<file path="config.mk">
export PLATFORM = asap7
export DESIGN_NAME = next_piece_loader
export DESIGN_NICKNAME = d
export VERILOG_FILES = /design/src/rtl/tetris_pkg.sv /design/src/rtl/preview_cell_map.sv /design/src/rtl/next_piece_loader.sv
export SDC_FILE = /design/constraint.sdc
export NUM_CORES = 1
export LEC_CHECK = 0
export ABC_AREA = 1
export BUFFER_PORTS_ARGS = -buffer_cell BUFx2_ASAP7_75t_R
export CAP_MARGIN = 15
export CORE_MARGIN = 2
export CORE_UTILIZATION = 52
export CORNER = TC
export CTS_BUF_LIST = BUFx8_ASAP7_75t_R BUFx16f_ASAP7_75t_R
export DETAILED_ROUTE_END_ITERATION = 6
export PLACE_DENSITY = 0.84
export SLEW_MARGIN = 0
export SYNTH_ARGS = -nofsm -noshare
export SYNTH_HDL_FRONTEND = slang
export SYNTH_SLANG_ARGS = --single-unit
</file>
<file path="constraint.sdc">
# times in ps, capacitances in fF
create_clock -name clk -period 360 [get_ports clk]
set_input_delay 36 -clock clk [delete_from_list [all_inputs] [get_ports clk]]
set_output_delay 36 -clock clk [all_outputs]
set_load 2 [all_outputs]
</file>
<file path="src/rtl/tetris_pkg.sv">
// Shared game constants, piece codes and the spawn FSM state encoding.
package tetris_pkg;

  localparam logic [7:0]  NEXT_PIECE_BASE_ADDR = 8'd240;
  localparam int unsigned FIELD_WIDTH          = 10;
  localparam int unsigned SPAWN_COL            = 4;

  // Grid cells hold code = piece type + 1; code 0 is air.
  localparam logic [7:0]  CODE_AIR             = 8'd0;

  typedef enum logic [2:0] {
    PIECE_I = 3'd0,
    PIECE_O = 3'd1,
    PIECE_T = 3'd2,
    PIECE_S = 3'd3,
    PIECE_Z = 3'd4,
    PIECE_J = 3'd5,
    PIECE_L = 3'd6
  } piece_t;

  typedef enum logic [2:0] {
    IDLE,
    SCAN,
    CHECK,
    WRITE,
    DONE
  } state_t;

  function automatic logic [7:0] piece_code(input logic [2:0] piece_type);
    return {5'd0, piece_type} + 8'd1;
  endfunction

  function automatic logic [2:0] code_to_type(input logic [7:0] code);
    return code[2:0] - 3'd1;
  endfunction

endpackage

</file>
<file path="src/rtl/preview_cell_map.sv">
// Maps a preview-box index (4 rows x 3 columns) to its spawn address in the play field.
module preview_cell_map #(
  parameter int unsigned FIELD_WIDTH = tetris_pkg::FIELD_WIDTH,
  parameter int unsigned SPAWN_COL   = tetris_pkg::SPAWN_COL
) (
  input  logic [3:0] idx,
  output logic [7:0] field_addr
);
  import tetris_pkg::*;

  logic [3:0] row;
  logic [3:0] col;

  // Preview row k/3 becomes field row k/3; preview column k%3 is offset from SPAWN_COL.
  always_comb begin
    row        = idx / 4'd3;
    col        = idx % 4'd3;
    field_addr = 8'(row) * 8'(FIELD_WIDTH) + 8'(SPAWN_COL) + 8'(col);
  end

endmodule

</file>
<file path="src/rtl/next_piece_loader.sv">
// Reads the next-piece preview box, validates it, checks the spawn area for
// collision and either writes the piece into the field or reports game over.
module next_piece_loader #(
  parameter logic [7:0]  NEXT_PIECE_BASE_ADDR = tetris_pkg::NEXT_PIECE_BASE_ADDR,
  parameter int unsigned FIELD_WIDTH          = tetris_pkg::FIELD_WIDTH,
  parameter int unsigned SPAWN_COL            = tetris_pkg::SPAWN_COL
) (
  input  logic       clk,
  input  logic       rst,
  input  logic       start,
  input  logic [7:0] mem_rdata,
  output logic       mem_we,
  output logic [7:0] mem_addr,
  output logic [7:0] mem_wdata,
  output logic       busy,
  output logic       done,
  output logic       game_over,
  output logic       bad_piece,
  output logic [2:0] piece_type,
  output logic [7:0] cell0_addr,
  output logic [7:0] cell1_addr,
  output logic [7:0] cell2_addr,
  output logic [7:0] cell3_addr
);
  import tetris_pkg::*;

  state_t     state_q, state_d;
  logic [3:0] cnt_q, cnt_d;
  logic [2:0] occ_q, occ_d;
  logic [7:0] code_q, code_d;
  logic       bad_q, bad_d;
  logic [7:0] cell_q [4];
  logic [7:0] cell_d [4];
  logic       mem_we_q, mem_we_d;
  logic [7:0] mem_addr_q, mem_addr_d;
  logic [7:0] mem_wdata_q, mem_wdata_d;
  logic       busy_q, busy_d;
  logic       done_q, done_d;
  logic       game_over_q, game_over_d;
  logic       bad_piece_q, bad_piece_d;
  logic [2:0] piece_type_q, piece_type_d;
  logic [7:0] map_addr;

  // Read data lags the address by one cycle, so the datum in hand belongs to index cnt-1.
  preview_cell_map #(
    .FIELD_WIDTH (FIELD_WIDTH),
    .SPAWN_COL   (SPAWN_COL)
  ) u_map (
    .idx        (cnt_q - 4'd1),
    .field_addr (map_addr)
  );

  // Next-state and registered-output computation for the spawn sequence.
  always_comb begin
    state_d      = state_q;
    cnt_d        = cnt_q;
    occ_d        = occ_q;
    code_d       = code_q;
    bad_d        = bad_q;
    cell_d       = cell_q;
    mem_we_d     = 1'b0;
    mem_addr_d   = mem_addr_q;
    mem_wdata_d  = mem_wdata_q;
    done_d       = 1'b0;
    game_over_d  = game_over_q;
    bad_piece_d  = bad_piece_q;
    piece_type_d = piece_type_q;

    case (state_q)
      IDLE: begin
        if (start) begin
          state_d      = SCAN;
          cnt_d        = '0;
          occ_d        = '0;
          code_d       = CODE_AIR;
          bad_d        = 1'b0;
          game_over_d  = 1'b0;
          bad_piece_d  = 1'b0;
          piece_type_d = '0;
          mem_addr_d   = NEXT_PIECE_BASE_ADDR;
        end
      end

      SCAN: begin
        if (cnt_q != 4'd0 && mem_rdata != CODE_AIR) begin
          if (occ_q == 3'd0) begin
            code_d = mem_rdata;
          end else if (mem_rdata != code_q) begin
            bad_d = 1'b1;
          end
          if (occ_q < 3'd4) begin
            cell_d[occ_q[1:0]] = map_addr;
            occ_d              = occ_q + 3'd1;
          end else begin
            bad_d = 1'b1;
            occ_d = 3'd5;
          end
        end
        // Decision uses the _d values so the datum captured in the drain cycle counts.
        if (cnt_q == 4'd12) begin
          if (bad_d || occ_d != 3'd4) begin
            state_d     = DONE;
            done_d      = 1'b1;
            bad_piece_d = 1'b1;
          end else begin
            state_d      = CHECK;
            cnt_d        = '0;
            mem_addr_d   = cell_d[0];
            piece_type_d = code_to_type(code_d);
          end
        end else begin
          cnt_d = cnt_q + 4'd1;
          if (cnt_q < 4'd11) begin
            mem_addr_d = NEXT_PIECE_BASE_ADDR + {4'd0, cnt_q} + 8'd1;
          end
        end
      end

      CHECK: begin
        if (cnt_q != 4'd0 && mem_rdata != CODE_AIR) begin
          game_over_d = 1'b1;
        end
        if (cnt_q == 4'd4) begin
          if (game_over_d) begin
            state_d = DONE;
            done_d  = 1'b1;
          end else begin
            state_d     = WRITE;
            cnt_d       = '0;
            mem_we_d    = 1'b1;
            mem_addr_d  = cell_q[0];
            mem_wdata_d = code_q;
          end
        end else begin
          cnt_d = cnt_q + 4'd1;
          if (cnt_q < 4'd3) begin
            mem_addr_d = cell_q[cnt_q[1:0] + 2'd1];
          end
        end
      end

      WRITE: begin
        if (cnt_q == 4'd3) begin
          state_d = DONE;
          done_d  = 1'b1;
        end else begin
          cnt_d       = cnt_q + 4'd1;
          mem_we_d    = 1'b1;
          mem_addr_d  = cell_q[cnt_q[1:0] + 2'd1];
          mem_wdata_d = code_q;
        end
      end

      DONE: begin
        state_d = IDLE;
      end

      default: begin
        state_d = IDLE;
      end
    endcase

    busy_d = (state_d != IDLE);
  end

  // State and output registers; synchronous reset returns everything to zero/IDLE.
  always_ff @(posedge clk) begin
    if (rst) begin
      state_q      <= IDLE;
      cnt_q        <= '0;
      occ_q        <= '0;
      code_q       <= '0;
      bad_q        <= 1'b0;
      for (int unsigned i = 0; i < 4; i++) cell_q[i] <= '0;
      mem_we_q     <= 1'b0;
      mem_addr_q   <= '0;
      mem_wdata_q  <= '0;
      busy_q       <= 1'b0;
      done_q       <= 1'b0;
      game_over_q  <= 1'b0;
      bad_piece_q  <= 1'b0;
      piece_type_q <= '0;
    end else begin
      state_q      <= state_d;
      cnt_q        <= cnt_d;
      occ_q        <= occ_d;
      code_q       <= code_d;
      bad_q        <= bad_d;
      cell_q       <= cell_d;
      mem_we_q     <= mem_we_d;
      mem_addr_q   <= mem_addr_d;
      mem_wdata_q  <= mem_wdata_d;
      busy_q       <= busy_d;
      done_q       <= done_d;
      game_over_q  <= game_over_d;
      bad_piece_q  <= bad_piece_d;
      piece_type_q <= piece_type_d;
    end
  end

  assign mem_we     = mem_we_q;
  assign mem_addr   = mem_addr_q;
  assign mem_wdata  = mem_wdata_q;
  assign busy       = busy_q;
  assign done       = done_q;
  assign game_over  = game_over_q;
  assign bad_piece  = bad_piece_q;
  assign piece_type = piece_type_q;
  assign cell0_addr = cell_q[0];
  assign cell1_addr = cell_q[1];
  assign cell2_addr = cell_q[2];
  assign cell3_addr = cell_q[3];

endmodule

</file>
## Word level (Yosys, flattened, before mapping)

Index checks and enable logic that the tools add are counted.

| storage, ports and cells | value |
|---|---|
| register bits | 75 |
| input bits | 11 |
| output and inout port bits | 56 |

| operators by class | value |
|---|---|
| $add $sub $neg | 9 |
| multipliers | 1 |
| div/mod/pow operators | 2 |
| magnitude comparators | 6 |
| equal/unequal tests | 21 |
| muxes and demuxes | 71 |
| bitwise logic cells | 2 |
| reduce and logical (&&, ||, !) cells | 21 |

Operator list:

| operator | count |
|---|---|
| 8-bit two-way mux | 18 |
| 32-bit two-way mux | 2 |
| 3-bit two-way mux | 12 |
| 32-bit bitwise mux | 1 |
| 8-bit case mux with 2 select lines | 2 |
| 8-bit case mux with 4 select lines | 1 |
| 4-bit two-way mux | 6 |
| 1-bit two-way mux | 18 |
| 2-bit inequality test, second input constant | 9 |
| 8-bit binary-select mux with 2-bit select | 1 |
| 8-bit demux with 2-bit select | 1 |
| 4-bit case mux with 4 select lines | 1 |
| 4-bit AND reduction | 4 |
| 3-bit inequality test, second input constant | 5 |
| 3-bit case mux with 2 select lines | 2 |
| 3-bit case mux with 4 select lines | 1 |
| 8-bit by 3-bit adder with 8-bit output, second input constant | 1 |
| 8-bit by 4-bit adder with 8-bit output | 1 |
| 8-bit inequality test | 1 |
| 1-bit case mux with 2 select lines | 4 |
| 4-bit nonzero test | 2 |
| 8-bit nonzero test | 1 |
| 6-bit by 2-bit adder with 7-bit output, second input constant | 1 |
| 4-bit by 3-bit multiplier with 7-bit output, second input constant | 1 |
| 29 further kinds | 37 |

## Logic depth before layout (Yosys ltp)

| depth | value |
|---|---|
| depth after elaboration | 11 |
| mapped depth | 13 |
| gate-level depth less buffers | 12 |

## Modules after synthesis

From an unflattened synthesis, not the netlist that was laid out.

| second synthesis, totals | value |
|---|---|
| cells, all modules | 572 |
| area total of the unflattened synthesis | 66.951 µm² |

By module, submodules not included:

| module | instances | cells each | area each (µm²) |
|---|---|---|---|
| next_piece_loader | 1 | 531 | 62.621 |
| preview_cell_map | 1 | 41 | 4.330 |

## Worst setup path after synthesis

No wires, ideal clock.

| timing | value |
|---|---|
| path type | register to register |
| start point | register cnt_q[0] |
| end point | register mem_addr_q[3], in the netlist mem_addr[3] |
| arrival | 347.4 ps |
| data required time | 339.7 ps |
| setup slack | -7.7 ps |
| cell stages (with the launch flop) | 13 |
| path buffers | 2 |
| clock period less this slack | 367.7 ps |
| cells stage by stage | DFFHQNx1 BUFx6f AND2x4 NAND2x2 OAI21x1 NAND2x2 OAI21x1 NOR2x2 OAI21x1 OAI21x1 BUFx6f OAI21x1 NOR2x2 |

| between the ends | value |
|---|---|
| cells in the longest elaborated chain, start to end | 11 |
| elaborated cells on any way between the ends | 44 |
| classes of those cells | 6 x add/sub; 1 x mul; 2 x div; 2 x order compare; 9 x eq/ne; 19 x mux; 1 x bitwise; 4 x reduce/logical |

Ends and longest elaborated chain:

| what | line | text |
|---|---|---|
| start, declared | next_piece_loader.sv:28 | `logic [3:0] cnt_q, cnt_d;` |
| start signal, assigned | next_piece_loader.sv:185 | `cnt_q <= cnt_d;` |
| 4-bit by 1-bit subtractor with 4-bit output | next_piece_loader.sv:49 | `.idx (cnt_q - 4'd1),` |
| 4-bit by 2-bit divider with 4-bit output | preview_cell_map.sv:16 | `row = idx / 4'd3;` |
| 4-bit by 3-bit multiplier with 7-bit output | preview_cell_map.sv:18 | `field_addr = 8'(row) * 8'(FIELD_WIDTH) + 8'(SPAWN_COL) + 8'(col);` |
| 8-bit by 3-bit adder with 8-bit output | preview_cell_map.sv:18 |  |
| 8-bit by 4-bit adder with 8-bit output | preview_cell_map.sv:18 |  |
| 32-bit bitwise mux | next_piece_loader.sv:92 | `cell_d[occ_q[1:0]] = map_addr;` |
| 32-bit two-way mux | next_piece_loader.sv:91 | `if (occ_q < 3'd4) begin` |
| 32-bit two-way mux | next_piece_loader.sv:85 | `if (cnt_q != 4'd0 && mem_rdata != CODE_AIR) begin` |
| 8-bit two-way mux | next_piece_loader.sv:101 | `if (bad_d \|\| occ_d != 3'd4) begin` |
| 8-bit two-way mux | next_piece_loader.sv:100 | `if (cnt_q == 4'd12) begin` |
| 8-bit case mux with 4 select lines | next_piece_loader.sv:69 | `case (state_q)` |
| end signal, assigned | next_piece_loader.sv:191 | `mem_addr_q <= mem_addr_d;` |
| end, declared | next_piece_loader.sv:35 | `logic [7:0] mem_addr_q, mem_addr_d;` |

Parallel ways exist; a longest one is shown, timed or not. The select of a mux whose other input is x is not followed.
A chain may end at the register's enable or synchronous reset.

## Worst setup path in the final report

Ends and elaborated chain as after synthesis.

==> impl_metrics.env <==
export IMPL_status="complete, no violations"
export IMPL_cts_buffers=9
export IMPL_m2Wirelength_um=473
export IMPL_synth_ff_type="DFFHQNx1"
export IMPL_cts_max_level=3
export IMPL_area_growth_pct=16.0
export IMPL_dieArea_sq_um=213
export IMPL_path_clk_slew_ps=14
export IMPL_dp_hpwl_mm=1.02
export IMPL_switchingPower_uw=156
export IMPL_vias=4458
export IMPL_drc=0
export IMPL_grt_max_degree=23
export IMPL_synth_cell_types=32
export IMPL_die_x_um=14.6
export IMPL_via_per_inst=6.80
export IMPL_synth_area_sq_um=58.6
export IMPL_skew_ps=3.98
export IMPL_p_per_area_mw_per_mm2=8260
export IMPL_synth_cells=500
export IMPL_synth_avg_cell_area_sq_um=0.117
export IMPL_worstReg2RegStart="cnt_q[0]"
export IMPL_portBuffers=60
export IMPL_worst_slew_pin_transition_ps=82.7
export IMPL_grt_total_usage=0.0730
export IMPL_insertedDiodeCount=0
export IMPL_clk_root_buffer_cell="BUFx8"
export IMPL_num_io_pins=67
export IMPL_max_vdd_ir_drop_v=0.00399
export IMPL_drt_total_wl_mm=1.28
export IMPL_slowest_delay_ps=56
export IMPL_cpMostUsedCell="OAI21x1"
export IMPL_place_gp_congestion=0.600
export IMPL_cts_sinks=69
export IMPL_cp_cell_sequence="AND2x4, NAND2x2, OAI21x1, OAI21x1, OAI21x1, NOR2x2, NAND2x2, OAI21x1, OAI21x1, BUFx4f, AND2x2, NOR2x2"
export IMPL_core_area_sq_um=108
export IMPL_hold_viol_final=0
export IMPL_power_leakage_nw=67.1
export IMPL_cts_tree="done"
export IMPL_cts_buffer_depth=2
export IMPL_critPathRequiredTime_ps=400
export IMPL_ys_seq_elements=69
export IMPL_firstDrtPassIters=4
export IMPL_cp_max_fo=16
export IMPL_synth_warnings=1
export IMPL_grt_pass1_vias=4023
export IMPL_layout_common_cells="INVx1, DFFHQNx1, BUFx2"
export IMPL_finalSetupViolCount=0
export IMPL_relSlewSlack=0.742
export IMPL_crit_path_start_kind="register"
export IMPL_grt_pass1_wl_mm=2.03
export IMPL_worstPathArrival_ps=392
export IMPL_worstSetupPathType="reg2reg"
export IMPL_slew_viol_final=0
export IMPL_drt_iter0_drc=95
export IMPL_seqPwrFrac=0.442
export IMPL_wire_per_inst_um=1.95
export IMPL_async_flop_share=0
export IMPL_post_route_period_util=0.977
export IMPL_combPwrFrac=0.213
export IMPL_final_util=0.629
export IMPL_ys_seq_area_frac=0.344
export IMPL_maxCapViolCount=0
export IMPL_m4_length_um=109
export IMPL_holdBufCountCts=0
export IMPL_die_h_um=14.6
export IMPL_postRouteAntennaNets=0
export IMPL_insertion_delay_ps=54
export IMPL_initial_core_util=0.542
export IMPL_m3_length_um=646
export IMPL_internal_power_uw=406
export IMPL_drive_gt1_frac=0.359
export IMPL_fmax_mhz=2840
export IMPL_cp_startpoint="cnt_q[0]"
export IMPL_rsz0062_at_grt="yes"
export IMPL_hold_path_class="in2reg"
export IMPL_finalNetCount=587
export IMPL_hp_start="mem_rdata[3]"
export IMPL_final_common_cell="INVx1"
export IMPL_grt_overflow=0
export IMPL_worst_path_buf_inv=1
export IMPL_slowest_stage="DFFHQNx1"
export IMPL_p_sw_frac=0.277
export IMPL_cp_top_family="simple AND/OR/NAND/NOR gates"
export IMPL_clockPowerShare=0.345
export IMPL_report_power_total_uw=561
export IMPL_layout_min_cycle_time_ps=352
export IMPL_placementRows=38
export IMPL_cp_end_kind="register"
==> stage by stage <==
stage                     cells  worst slack (ps)  cell area [sq um]  hold WS (ps)  setup TNS (ps)
after floorplan             505             -7.72               58.8          57.3           -46.7
after CTS                   655              1.87               67.7          27.7               0
final                       656              8.30               67.9          28.4               0
after global routing        656             -2.68               67.9          26.8           -2.76
after global placement      640              10.5               65.5          63.3               0
after detailed placement    640            -0.637               65.5          63.8          -0.637
==> timing repair <==
item	4_1_cts	5_1_grt
setup buffers	0	1
setup endpoints to repair	0	14
hold endpoints to repair	0	0
resized for setup	0	3
==> cell type report <==
type	count	area, sq um
Tie cell	6	0.262
Sequential cell	69	20.1
Clock inverter	3	0.146
Timing Repair Buffer	82	6.39
Clock buffer	12	2.10
Tap cell	76	2.22
Inverter	99	4.36
Fill cell	535	40.1
Multi-Input combinational cell	309	32.3
==> synth_stat cells (all sizes together) (4+ instances only) <==
| cell type | instances | area [sq um] |
|---|---|---|
| INV | 99 | 4.33 |
| DFFHQN | 69 | 20.1 |
| OA21 | 45 | 4.59 |
| NAND2 | 40 | 3.67 |
| NOR2 | 38 | 3.62 |
| AO21 | 37 | 3.24 |
| AND2 | 29 | 2.77 |
| OAI21 | 24 | 2.80 |
| BUF | 22 | 1.79 |
| AOI21 | 20 | 2.33 |
| AND3 | 19 | 1.66 |
| OA211 | 14 | 1.63 |
| XOR2 | 9 | 1.44 |
| OR3 | 8 | 0.700 |
| AOI221 | 5 | 1.02 |
| AO22 | 4 | 0.525 |
==> sequential cells by signal, indices dropped and copies added, names as in the netlist, 3 cells and up <==
signal      cells
cell0_addr      8
cell1_addr      6
cell2_addr      6
cell3_addr      6
cnt_q           4
code_q          8
mem_addr        8
mem_wdata       8
occ_q           3
piece_type      3
state_q         3
==> path summary, 6_finish.rpt <==
| check | endpoint | slack, ps | cells after the start |
|---|---|---|---|
| hold reg to reg | cell0_addr[6] | 64 | 2 |
| hold / removal | code_q[3] | 28 | 3 |
| setup reg to reg | mem_addr[3] | 8 | 12 |
| setup / recovery | mem_addr[3] | 8 | 12 |
==> tightest hold or removal path, cell delays in order <==
cell and delay, ps:
BUFx2 18, AO32x1 22, AND2x2 18
==> power by group through the flow <==
stage | Clock, mW | Combinational (mW) | Sequential [mW]
after global routing | 0.202 | 0.125 | 0.248
final | 0.194 | 0.120 | 0.248
after detailed placement | 0 | 0.118 | 0.255
after CTS | 0.194 | 0.118 | 0.248
after global placement | 0 | 0.116 | 0.255
after floorplan | 0 | 0.0974 | 0.254
==> routing by layer <==
metal  GRT usage  vias up  share of wire
M1             -     1758              -
M2         0.160     2368           0.37
M3         0.150      274           0.51
M4        0.0205       58          0.085
M5        0.0231        0          0.038
M6             0        0              0
M7             0        -              0
==> cells by family (layout without fill, tap and decap cells) <==
| logic type | count (synthesis) | in the layout | share of synthesized area |
|---|---|---|---|
| AO/OA/AOI/OAI | 157 | 157 | 0.295 |
| AND/OR/NAND/NOR | 141 | 141 | 0.226 |
| buffers and inverters | 121 | 196 | 0.105 |
| flip-flops | 69 | 69 | 0.344 |
| XOR/XNOR | 11 | 11 | 0.0301 |
| other | 1 | 6 | 0.000747 |
(Power assumes the default switching activity.)
